==> config.mk <==
export PLATFORM = ihp-sg13g2
export DESIGN_NAME = crc_parallel_flat
export DESIGN_NICKNAME = d
export VERILOG_FILES = /design/src/rtl/crc_parallel_if.sv /design/src/rtl/crc_parallel.sv /design/src/flat_wrapper.sv
export SDC_FILE = /design/constraint.sdc
export NUM_CORES = 1
export LEC_CHECK = 0
export ABC_AREA = 0
export BUFFER_PORTS_ARGS = -buffer_cell sg13g2_buf_2
export CAP_MARGIN = 15
export CORE_MARGIN = 20
export CORE_UTILIZATION = 41
export CTS_CLUSTER_DIAMETER = 30
export DETAILED_ROUTE_END_ITERATION = 10
export PLACE_DENSITY_LB_ADDON = 0.25
export RECOVER_POWER = 50
export REMOVE_ABC_BUFFERS = 1
export SLEW_MARGIN = 25
export SYNTH_ARGS = -nofsm -noshare
export SYNTH_HDL_FRONTEND = slang
export SYNTH_SLANG_ARGS = --single-unit
==> constraint.sdc <==
create_clock -name clk_in -period 1.8 [get_ports clk_in]
set_clock_uncertainty 0.15 [all_clocks]
set_input_delay 0.36 -clock clk_in [delete_from_list [all_inputs] [get_ports clk_in]]
set_output_delay 0.36 -clock clk_in [all_outputs]
set_load 0.01 [all_outputs]
==> src/rtl/crc_parallel_if.sv <==
// Beat stream in, finished CRC + beat count out, both on valid/ready.
// crc_match is present only when CRC_CHECK_EN is defined.
interface crc_parallel_if #(
  parameter int DATA_W  = 8,
  parameter int CRC_LEN = 16,
  parameter int LEN_W   = 16
);
  logic               in_valid;
  logic               in_ready;
  logic [DATA_W-1:0]  in_data;
  logic               in_last;
  logic               in_abort;
  logic               crc_valid;
  logic               crc_ready;
  logic [CRC_LEN-1:0] crc_out;
  logic [LEN_W-1:0]   len_out;
`ifdef CRC_CHECK_EN
  logic               crc_match;
`endif

  // master: the stream source / result consumer side
  modport master (
    output in_valid, in_data, in_last, in_abort, crc_ready,
    input  in_ready, crc_valid, crc_out, len_out
`ifdef CRC_CHECK_EN
    , input crc_match
`endif
  );

  // slave: the CRC engine
  modport slave (
    input  in_valid, in_data, in_last, in_abort, crc_ready,
    output in_ready, crc_valid, crc_out, len_out
`ifdef CRC_CHECK_EN
    , output crc_match
`endif
  );
endinterface

==> src/rtl/crc_parallel.sv <==
// Parallel MSB-first CRC over DATA_W bits/beat; CRC_CHECK_EN adds residue check (crc_match).
// Latency: crc_valid rises the cycle after the in_last beat is accepted.
// Backpressure: in_ready drops while a result is held; it waits for crc_ready, never dropped.
module crc_parallel #(
  parameter int                 CRC_LEN        = 16,
  parameter logic [CRC_LEN-1:0] CRC_POLYNOMIAL = 16'h8005,
  parameter int                 DATA_W         = 8,
  parameter logic [CRC_LEN-1:0] CRC_INIT       = '0,
  parameter logic [CRC_LEN-1:0] XOR_OUT        = '0,
  parameter int                 LEN_W          = 16
`ifdef CRC_CHECK_EN
  , parameter logic [CRC_LEN-1:0] CHECK_RESIDUE = '0
`endif
) (
  input logic          clk_in,
  input logic          reset,
  crc_parallel_if.slave io
);

  typedef enum logic [1:0] {
    IDLE = 2'd0,
    RUN  = 2'd1,
    HOLD = 2'd2
  } state_t;

  state_t             state;
  logic [CRC_LEN-1:0] crc_reg;
  logic [CRC_LEN-1:0] crc_next;
  logic [LEN_W-1:0]   beat_cnt;
  logic [LEN_W-1:0]   cnt_inc;
  logic               crc_valid_r;
  logic [CRC_LEN-1:0] crc_out_r;
  logic [LEN_W-1:0]   len_out_r;
`ifdef CRC_CHECK_EN
  logic               crc_match_r;
`endif

  // DATA_W serial steps unrolled into one combinational cone
  function automatic logic [CRC_LEN-1:0] crc_advance(
    input logic [CRC_LEN-1:0] c,
    input logic [DATA_W-1:0]  d
  );
    logic [CRC_LEN-1:0] r;
    r = c;
    for (int i = DATA_W - 1; i >= 0; i--) begin
      if (r[CRC_LEN-1] ^ d[i]) begin
        r = {r[CRC_LEN-2:0], 1'b0} ^ CRC_POLYNOMIAL;
      end else begin
        r = {r[CRC_LEN-2:0], 1'b0};
      end
    end
    return r;
  endfunction

  always_comb begin
    crc_next = crc_advance(crc_reg, io.in_data);
  end

  assign cnt_inc = (beat_cnt == {LEN_W{1'b1}}) ? beat_cnt : beat_cnt + LEN_W'(1);

  assign io.in_ready  = (state != HOLD);
  assign io.crc_valid = crc_valid_r;
  assign io.crc_out   = crc_out_r;
  assign io.len_out   = len_out_r;
`ifdef CRC_CHECK_EN
  assign io.crc_match = crc_match_r;
`endif

  always_ff @(posedge clk_in or posedge reset) begin
    if (reset) begin
      state       <= IDLE;
      crc_reg     <= CRC_INIT;
      beat_cnt    <= '0;
      crc_valid_r <= 1'b0;
      crc_out_r   <= '0;
      len_out_r   <= '0;
`ifdef CRC_CHECK_EN
      crc_match_r <= 1'b0;
`endif
    end else begin
      case (state)
        IDLE, RUN: begin
          // abort wins over any beat presented in the same cycle
          if (io.in_abort) begin
            state    <= IDLE;
            crc_reg  <= CRC_INIT;
            beat_cnt <= '0;
          end else if (io.in_valid) begin
            crc_reg  <= crc_next;
            beat_cnt <= cnt_inc;
            if (io.in_last) begin
              state       <= HOLD;
              crc_valid_r <= 1'b1;
              crc_out_r   <= crc_next ^ XOR_OUT;
              len_out_r   <= cnt_inc;
`ifdef CRC_CHECK_EN
              crc_match_r <= (crc_next == CHECK_RESIDUE);
`endif
            end else begin
              state <= RUN;
            end
          end
        end
        HOLD: begin
          if (io.crc_ready) begin
            state       <= IDLE;
            crc_valid_r <= 1'b0;
            crc_reg     <= CRC_INIT;
            beat_cnt    <= '0;
`ifdef CRC_CHECK_EN
            crc_match_r <= 1'b0;
`endif
          end
        end
        default: begin
          state <= IDLE;
        end
      endcase
    end
  end

endmodule

==> src/flat_wrapper.sv <==
// flat-port wrapper written by rule: the top's interface ports become plain ports
module crc_parallel_flat 
#(
  parameter int                 CRC_LEN        = 16,
  parameter logic [CRC_LEN-1:0] CRC_POLYNOMIAL = 16'h8005,
  parameter int                 DATA_W         = 8,
  parameter logic [CRC_LEN-1:0] CRC_INIT       = '0,
  parameter logic [CRC_LEN-1:0] XOR_OUT        = '0,
  parameter int                 LEN_W          = 16

)
  (clk_in, reset, io_in_valid, io_in_data, io_in_last, io_in_abort, io_crc_ready, io_in_ready, io_crc_valid, io_crc_out, io_len_out);
  crc_parallel_if #(.DATA_W(DATA_W), .CRC_LEN(CRC_LEN), .LEN_W(LEN_W)) io_i ();
  input logic clk_in;
  input logic reset;
  input wire logic [$bits(io_i.in_valid)-1:0] io_in_valid;
  input wire logic [$bits(io_i.in_data)-1:0] io_in_data;
  input wire logic [$bits(io_i.in_last)-1:0] io_in_last;
  input wire logic [$bits(io_i.in_abort)-1:0] io_in_abort;
  input wire logic [$bits(io_i.crc_ready)-1:0] io_crc_ready;
  output wire logic [$bits(io_i.in_ready)-1:0] io_in_ready;
  output wire logic [$bits(io_i.crc_valid)-1:0] io_crc_valid;
  output wire logic [$bits(io_i.crc_out)-1:0] io_crc_out;
  output wire logic [$bits(io_i.len_out)-1:0] io_len_out;
  assign io_i.in_valid = io_in_valid;
  assign io_i.in_data = io_in_data;
  assign io_i.in_last = io_in_last;
  assign io_i.in_abort = io_in_abort;
  assign io_i.crc_ready = io_crc_ready;
  assign io_in_ready = io_i.in_ready;
  assign io_crc_valid = io_i.crc_valid;
  assign io_crc_out = io_i.crc_out;
  assign io_len_out = io_i.len_out;
  crc_parallel #(.CRC_LEN(CRC_LEN), .CRC_POLYNOMIAL(CRC_POLYNOMIAL), .DATA_W(DATA_W), .CRC_INIT(CRC_INIT), .XOR_OUT(XOR_OUT), .LEN_W(LEN_W)) u_core (.clk_in(clk_in), .reset(reset), .io(io_i));
endmodule
### Word-level counts from Yosys, hierarchy flattened

Index checks and enable logic that the tools add are counted.

* flip-flop bits (word level): 67
* input bits: 14
* output and inout bits: 34
* logic and storage cells: 66

* $add $sub $neg: 1
* equality and inequality tests: 9
* muxes and demuxes: 26
* bitwise gates (word level): 17
* reductions and logical operators: 7

Operator list (count)
* $mux 16: 14
* $pmux 16 s2: 2
* $not 3->3: 8
* $add 16x1->16 const B: 1
* $eq 16x16->1 const B: 1
* $ne 2x2->1 const B: 5
* $mux 2: 4
* $xor 1x1->1: 8
* $reduce_and 5->1: 1
* $mux 1: 4
* $pmux 2 s2: 1
* $reduce_and 4->1: 1
* $ne 3x3->1 const B: 1
* $reduce_and 3->1: 1
* $eq 2x1->1 const B: 1
* $eq 2x2->1 const B: 1
* $logic_not 2->1: 1
* $pmux 1 s2: 1
* $reduce_and 2->1: 1
* $reduce_bool 2->1: 1
* $reduce_or 2->1: 1
* $not 1->1: 1

### Logic depth before layout (Yosys ltp)

* word-level depth: 19
* gate-level depth with buffers: 7
* depth with buffers taken out: 6

### Worst setup path after synthesis

OpenSTA, ideal clock, no wires.

* path kind: in2reg
* start point: input port io_in_data[3]
* end point: register u_core.crc_reg[15]
* setup time: 136 ps
* data arrival time: 1295 ps
* data required time: 1514 ps
* setup slack: 219 ps
* stages on the path: 7
* path buffers: 1
* cells stage by stage: xnor2_1 > xnor2_1 > xnor2_1 > buf_1 > nor3_1 > nor4_1 > nand4_1

* longest elaborated chain between the ends: 11

Ends and longest elaborated chain
* from (decl): line flat_wrapper.sv:17 `input wire logic [$bits(io_i.in_data)-1:0] io_in_data;`
* $xor 1x1->1: line crc_parallel.sv:46 `if (r[CRC_LEN-1] ^ d[i]) begin`
* $mux 16: line crc_parallel.sv:46
* $xor 1x1->1: line crc_parallel.sv:46
* $mux 16: line crc_parallel.sv:46
* $xor 1x1->1: line crc_parallel.sv:46
* $mux 16: line crc_parallel.sv:46
* $xor 1x1->1: line crc_parallel.sv:46
* $mux 16: line crc_parallel.sv:46
* $mux 16: line crc_parallel.sv:88 `end else if (io.in_valid) begin`
* $mux 16: line crc_parallel.sv:84 `if (io.in_abort) begin`
* $pmux 16 s2: line crc_parallel.sv:81 `case (state)`
* to (signal assigned): line crc_parallel.sv:89 `crc_reg <= crc_next;`
* to (decl): line crc_parallel.sv:27 `logic [CRC_LEN-1:0] crc_reg;`

No other way between the ends. The select of a mux whose other input is x is not followed.
A chain may end at the register's enable or synchronous reset.

### Worst setup path after layout

* start point: register u_core.crc_reg[11]
* end point: register u_core.crc_reg[15]

* longest elaborated chain between the ends: 16

Ends and longest elaborated chain (line)
* $mux 16 (*) (3 in a row): crc_parallel.sv:46
* $not 3->3 (no source line)
* $mux 16 (*): crc_parallel.sv:46
* $xor 1x1->1 (*): crc_parallel.sv:46
* $mux 16 (*): crc_parallel.sv:46
* $xor 1x1->1 (*): crc_parallel.sv:46
* $mux 16 (*): crc_parallel.sv:46
* $xor 1x1->1 (*): crc_parallel.sv:46
* $mux 16 (*): crc_parallel.sv:46
* $xor 1x1->1 (*): crc_parallel.sv:46
* $mux 16 (*): crc_parallel.sv:46
* $mux 16 (*): crc_parallel.sv:88
* $mux 16 (*): crc_parallel.sv:84
* $pmux 16 s2 (*): crc_parallel.sv:81

Every way passes the cells marked *; elsewhere a longest branch is shown, timed or not. The select of a mux whose other input is x is not followed.

==> impl_metrics.tcl <==
set metrics [dict create \
    outcome "finished, violations left" \
    failed_checks "fanout limit" \
    cp_data_required_time_ps 1850 \
    cts_setup_buffers 0 \
    number_of_design_rule_violations_left_after_detail_routing 0 \
    finalPower_mw 4.25 \
    holdCritPathClass "primary input to register" \
    antennaDiodeCount 0 \
    die_area_um2 26300 \
    drt_iter0_drc 185 \
    cts_hold_buf 0 \
    cts_resized 0 \
    nWellTaps 0 \
    cts_sinks 67 \
    max-clock-path-buffers 2 \
    timing.hold.worst_path_depth 2 \
    drt-total-wl_mm 11.3 \
    path_class "register to register" \
    worstSetupStartpointType "register" \
    grt_pass1_vias 3008 \
    design.final.nets 484 \
    layout_min_cycle_time_ps 1590 \
    detailed_routing_iterations_pass_1 6 \
    hp-start "io_crc_ready" \
    cellInternalPower_mw 3.31 \
    power.switching_fraction_pct 22.2 \
    areaGrowthSynthToFinish_pct 17.8 \
    rsz0062_at_grt "false" \
    switchingPower_mw 0.945 \
    setup_total_negative_slack_ps 0 \
    synthesized_instance_count 374 \
    share_of_the_synthesized_area_in_compound_gates_ao_oa_aoi_oai_pct 15.4 \
    effective_utilization_at_floorplan_pct 42.9 \
    synth_cell_types 25 \
    synth_comb_area_leader "simple AND/OR/NAND/NOR gates" \
    power_per_cell_area_nw_per_um2 591 \
    core_region_area_um2 14200 \
    timing.hold.ws_ps 26.8 \
    combPwrFrac_pct 16.7 \
    die_x_um 162 \
    placement_rows 31 \
    groute.usage.overall_pct 6.17 \
    area_share_of_the_leading_cell_type_in_the_synthesized_netlist_pct 53.7 \
    grt_pass1_wl_mm 18.6 \
    num_io_pins 48 \
    dpl_cell_area_um2 6760 \
    synth_mux_area_share_pct 2.08 \
    routability_congestion 0.486 \
    synth_flop_cell "sg13g2_dfrbpq_1" \
    wl_per_cell_um 23.5 \
    number_of_warnings_printed_during_yosys_synthesis 1 \
    clock_power_share_pct 26.4 \
    fmaxAchievable_mhz 628 \
    setup.worst_path.end_class "register" \
    clk_latency_ps 330 \
    worst-path-max-fanout 8 \
    hold_path_end "u_core.state[1]" \
    final_cell_area_um2 7190 \
    synth.top_cells.by_area "sg13g2_dfrbpq_1, sg13g2_o21ai_1, sg13g2_xnor2_1, sg13g2_nand2_1, sg13g2_nor2_1" \
    final_setup_margin_ps 208 \
    synthSimpleGateAreaFrac_pct 15.9 \
    dp.final_hpwl_mm 8.78 \
    h_tree_levels 4 \
    dp_worst_setup_slack_ps 1.36 \
    crit-reg2reg-launch "u_core.crc_reg[11]" \
    synth_top_area_cell "sg13g2_dfrbpq_1" \
    cts_tree "built" \
    power.ir.vdd_worst_uv 10500 \
    grt_overflow 0 \
    viasPerCell 5.94 \
    synth-seq-cells 67 \
    antenna_found_initial 0 \
    timing_worst_slew_pin_value_ps 263 \
    setup_viol_count_final 0 \
    die_h_um 162 \
    power.static_leakage_nw 471 \
    report.final.slew_viol_count 0 \
    buffer_ports.inserted 47 \
    reg2reg_setup_slack_ps 210 \
    reg2reg_depth 7 \
    postSynthAreaPerCell_um2 16.3 \
    cts_root_buf "sg13g2_buf_4" \
    dr_total_vias 2858 \
    synth_xor_area_share_pct 7.60 \
    timing.rr.end "u_core.crc_reg[15]" \
    worst_slew_margin_rel_pct 89.5 \
    cts.reportedPaths.clkPinSlew_ps 30 \
    post_route_cells_drive_above_1_share_pct 11.9 \
    drv_fanout 1 \
    synth_area_um2 6110 \
    critPathArrivalTime_ps 1640 \
    numCtsBuffers 17 \
    largest_net_degree_at_the_start_of_global_routing 17 \
    timing.max_cap.violations 0 \
    timing.final.hold_violations 0 \
    power_frac_seq_pct 56.9 \
    drt.antenna.violating_nets 0 \
    fin_crit_sh_pct 88.4 \
    synth_seq_area_share_pct 53.7 \
]
-- area by class of cell --
class,count,area (um^2)
multi-input combinational,260,2510
sequential,67,3280
timing repair buffer,95,786
inverter,29,158
fill,852,7040
clock inverter,13,70.8
clock buffer,17,392
-- cells by family (layout without fill, tap and decap cells) --
| group | after synthesis | count (layout) |
|---|---|---|
| and+or+nand+nor | 118 | 118 |
| AOI/OAI and AO/OA | 103 | 103 |
| DFF | 67 | 67 |
| buffers and inverters | 47 | 154 |
| xor gates and xnor gates | 32 | 32 |
| muxes | 7 | 7 |
-- power by group through the flow --
| stage | clock network, mW | registers [mW] | logic (mW) |
|---|---|---|---|
| floorplan | 0 | 2.46 | 0.401 |
| global placement | 0 | 2.44 | 0.713 |
| detailed placement | 0 | 2.44 | 0.729 |
| CTS | 1.14 | 2.43 | 0.732 |
| global route | 1.20 | 2.44 | 0.798 |
| finish | 1.12 | 2.42 | 0.708 |
-- metrics by stage --
stage,instances,util (%)
after floorplan,356,-
final,481,50.6
after global placement,451,47.5
after global routing,481,50.6
after detailed placement,451,47.5
after CTS,481,50.8
-- Yosys cell counts, drive strengths merged (4+ instances only) --
| master | number |
|---|---|
| o21ai | 83 |
| dfrbpq | 67 |
| nand2 | 48 |
| inv | 29 |
| xnor2 | 28 |
| nor2 | 27 |
| buf | 18 |
| a21oi | 17 |
| nor3 | 12 |
| nand3 | 9 |
| mux2 | 7 |
| nand4 | 6 |
| nor4 | 6 |
| xor2 | 4 |
-- critical path: stages, from the launching register on --
cell	delay (ps)
sg13g2_dfrbpq_1	190
sg13g2_xnor2_1	130
sg13g2_xnor2_1	180
sg13g2_xnor2_1	230
sg13g2_buf_1	200
sg13g2_nor3_1	90
sg13g2_nor4_1	170
sg13g2_nand4_1	110
-- layout by cell type (no fill, tap or decap), drive strengths merged --
| cell type | netlist | layout |
|---|---|---|
| buf | 18 | 112 |
| o21ai | 83 | 83 |
| dfrbpq | 67 | 67 |
| nand2 | 48 | 48 |
| inv | 29 | 42 |
| xnor2 | 28 | 28 |
| nor2 | 27 | 27 |
| a21oi | 17 | 17 |
| nor3 | 12 | 12 |
| nand3 | 9 | 9 |
| mux2 | 7 | 7 |
| nor4 | 6 | 6 |
| nand4 | 6 | 6 |
| xor2 | 4 | 4 |
| nor2b | 3 | 3 |
| and2 | 2 | 2 |
| nand2b | 2 | 2 |
| a22oi | 2 | 2 |
| or2 | 2 | 2 |
| and3 | 1 | 1 |
| a21o | 1 | 1 |
-- layer usage --
layer / wire length [um] / up-vias / GRT usage, %
Metal4: 177 / 2 / 0
Metal5: 5 / - / 0
Metal1: - / 1515 / -
Metal2: 6170 / 1294 / 15.7
Metal3: 4940 / 47 / 9.66
-- how the worst max path moves through the flow --
stage,from,endpoint,slack (ps),cells after the start
floorplan,io_in_abort,u_core.io.crc_out[15],-290,5
global placement,io_in_data[3],u_core.io.crc_out[15],60,8
detailed placement,io_in_data[3],u_core.io.crc_out[15],1,8
CTS,u_core.beat_cnt[0],u_core.io.len_out[0],200,7
global route,u_core.crc_reg[11],u_core.crc_reg[15],30,7
finish,u_core.crc_reg[11],u_core.crc_reg[15],210,7
Note: power is estimated with default switching activity, not from simulation.
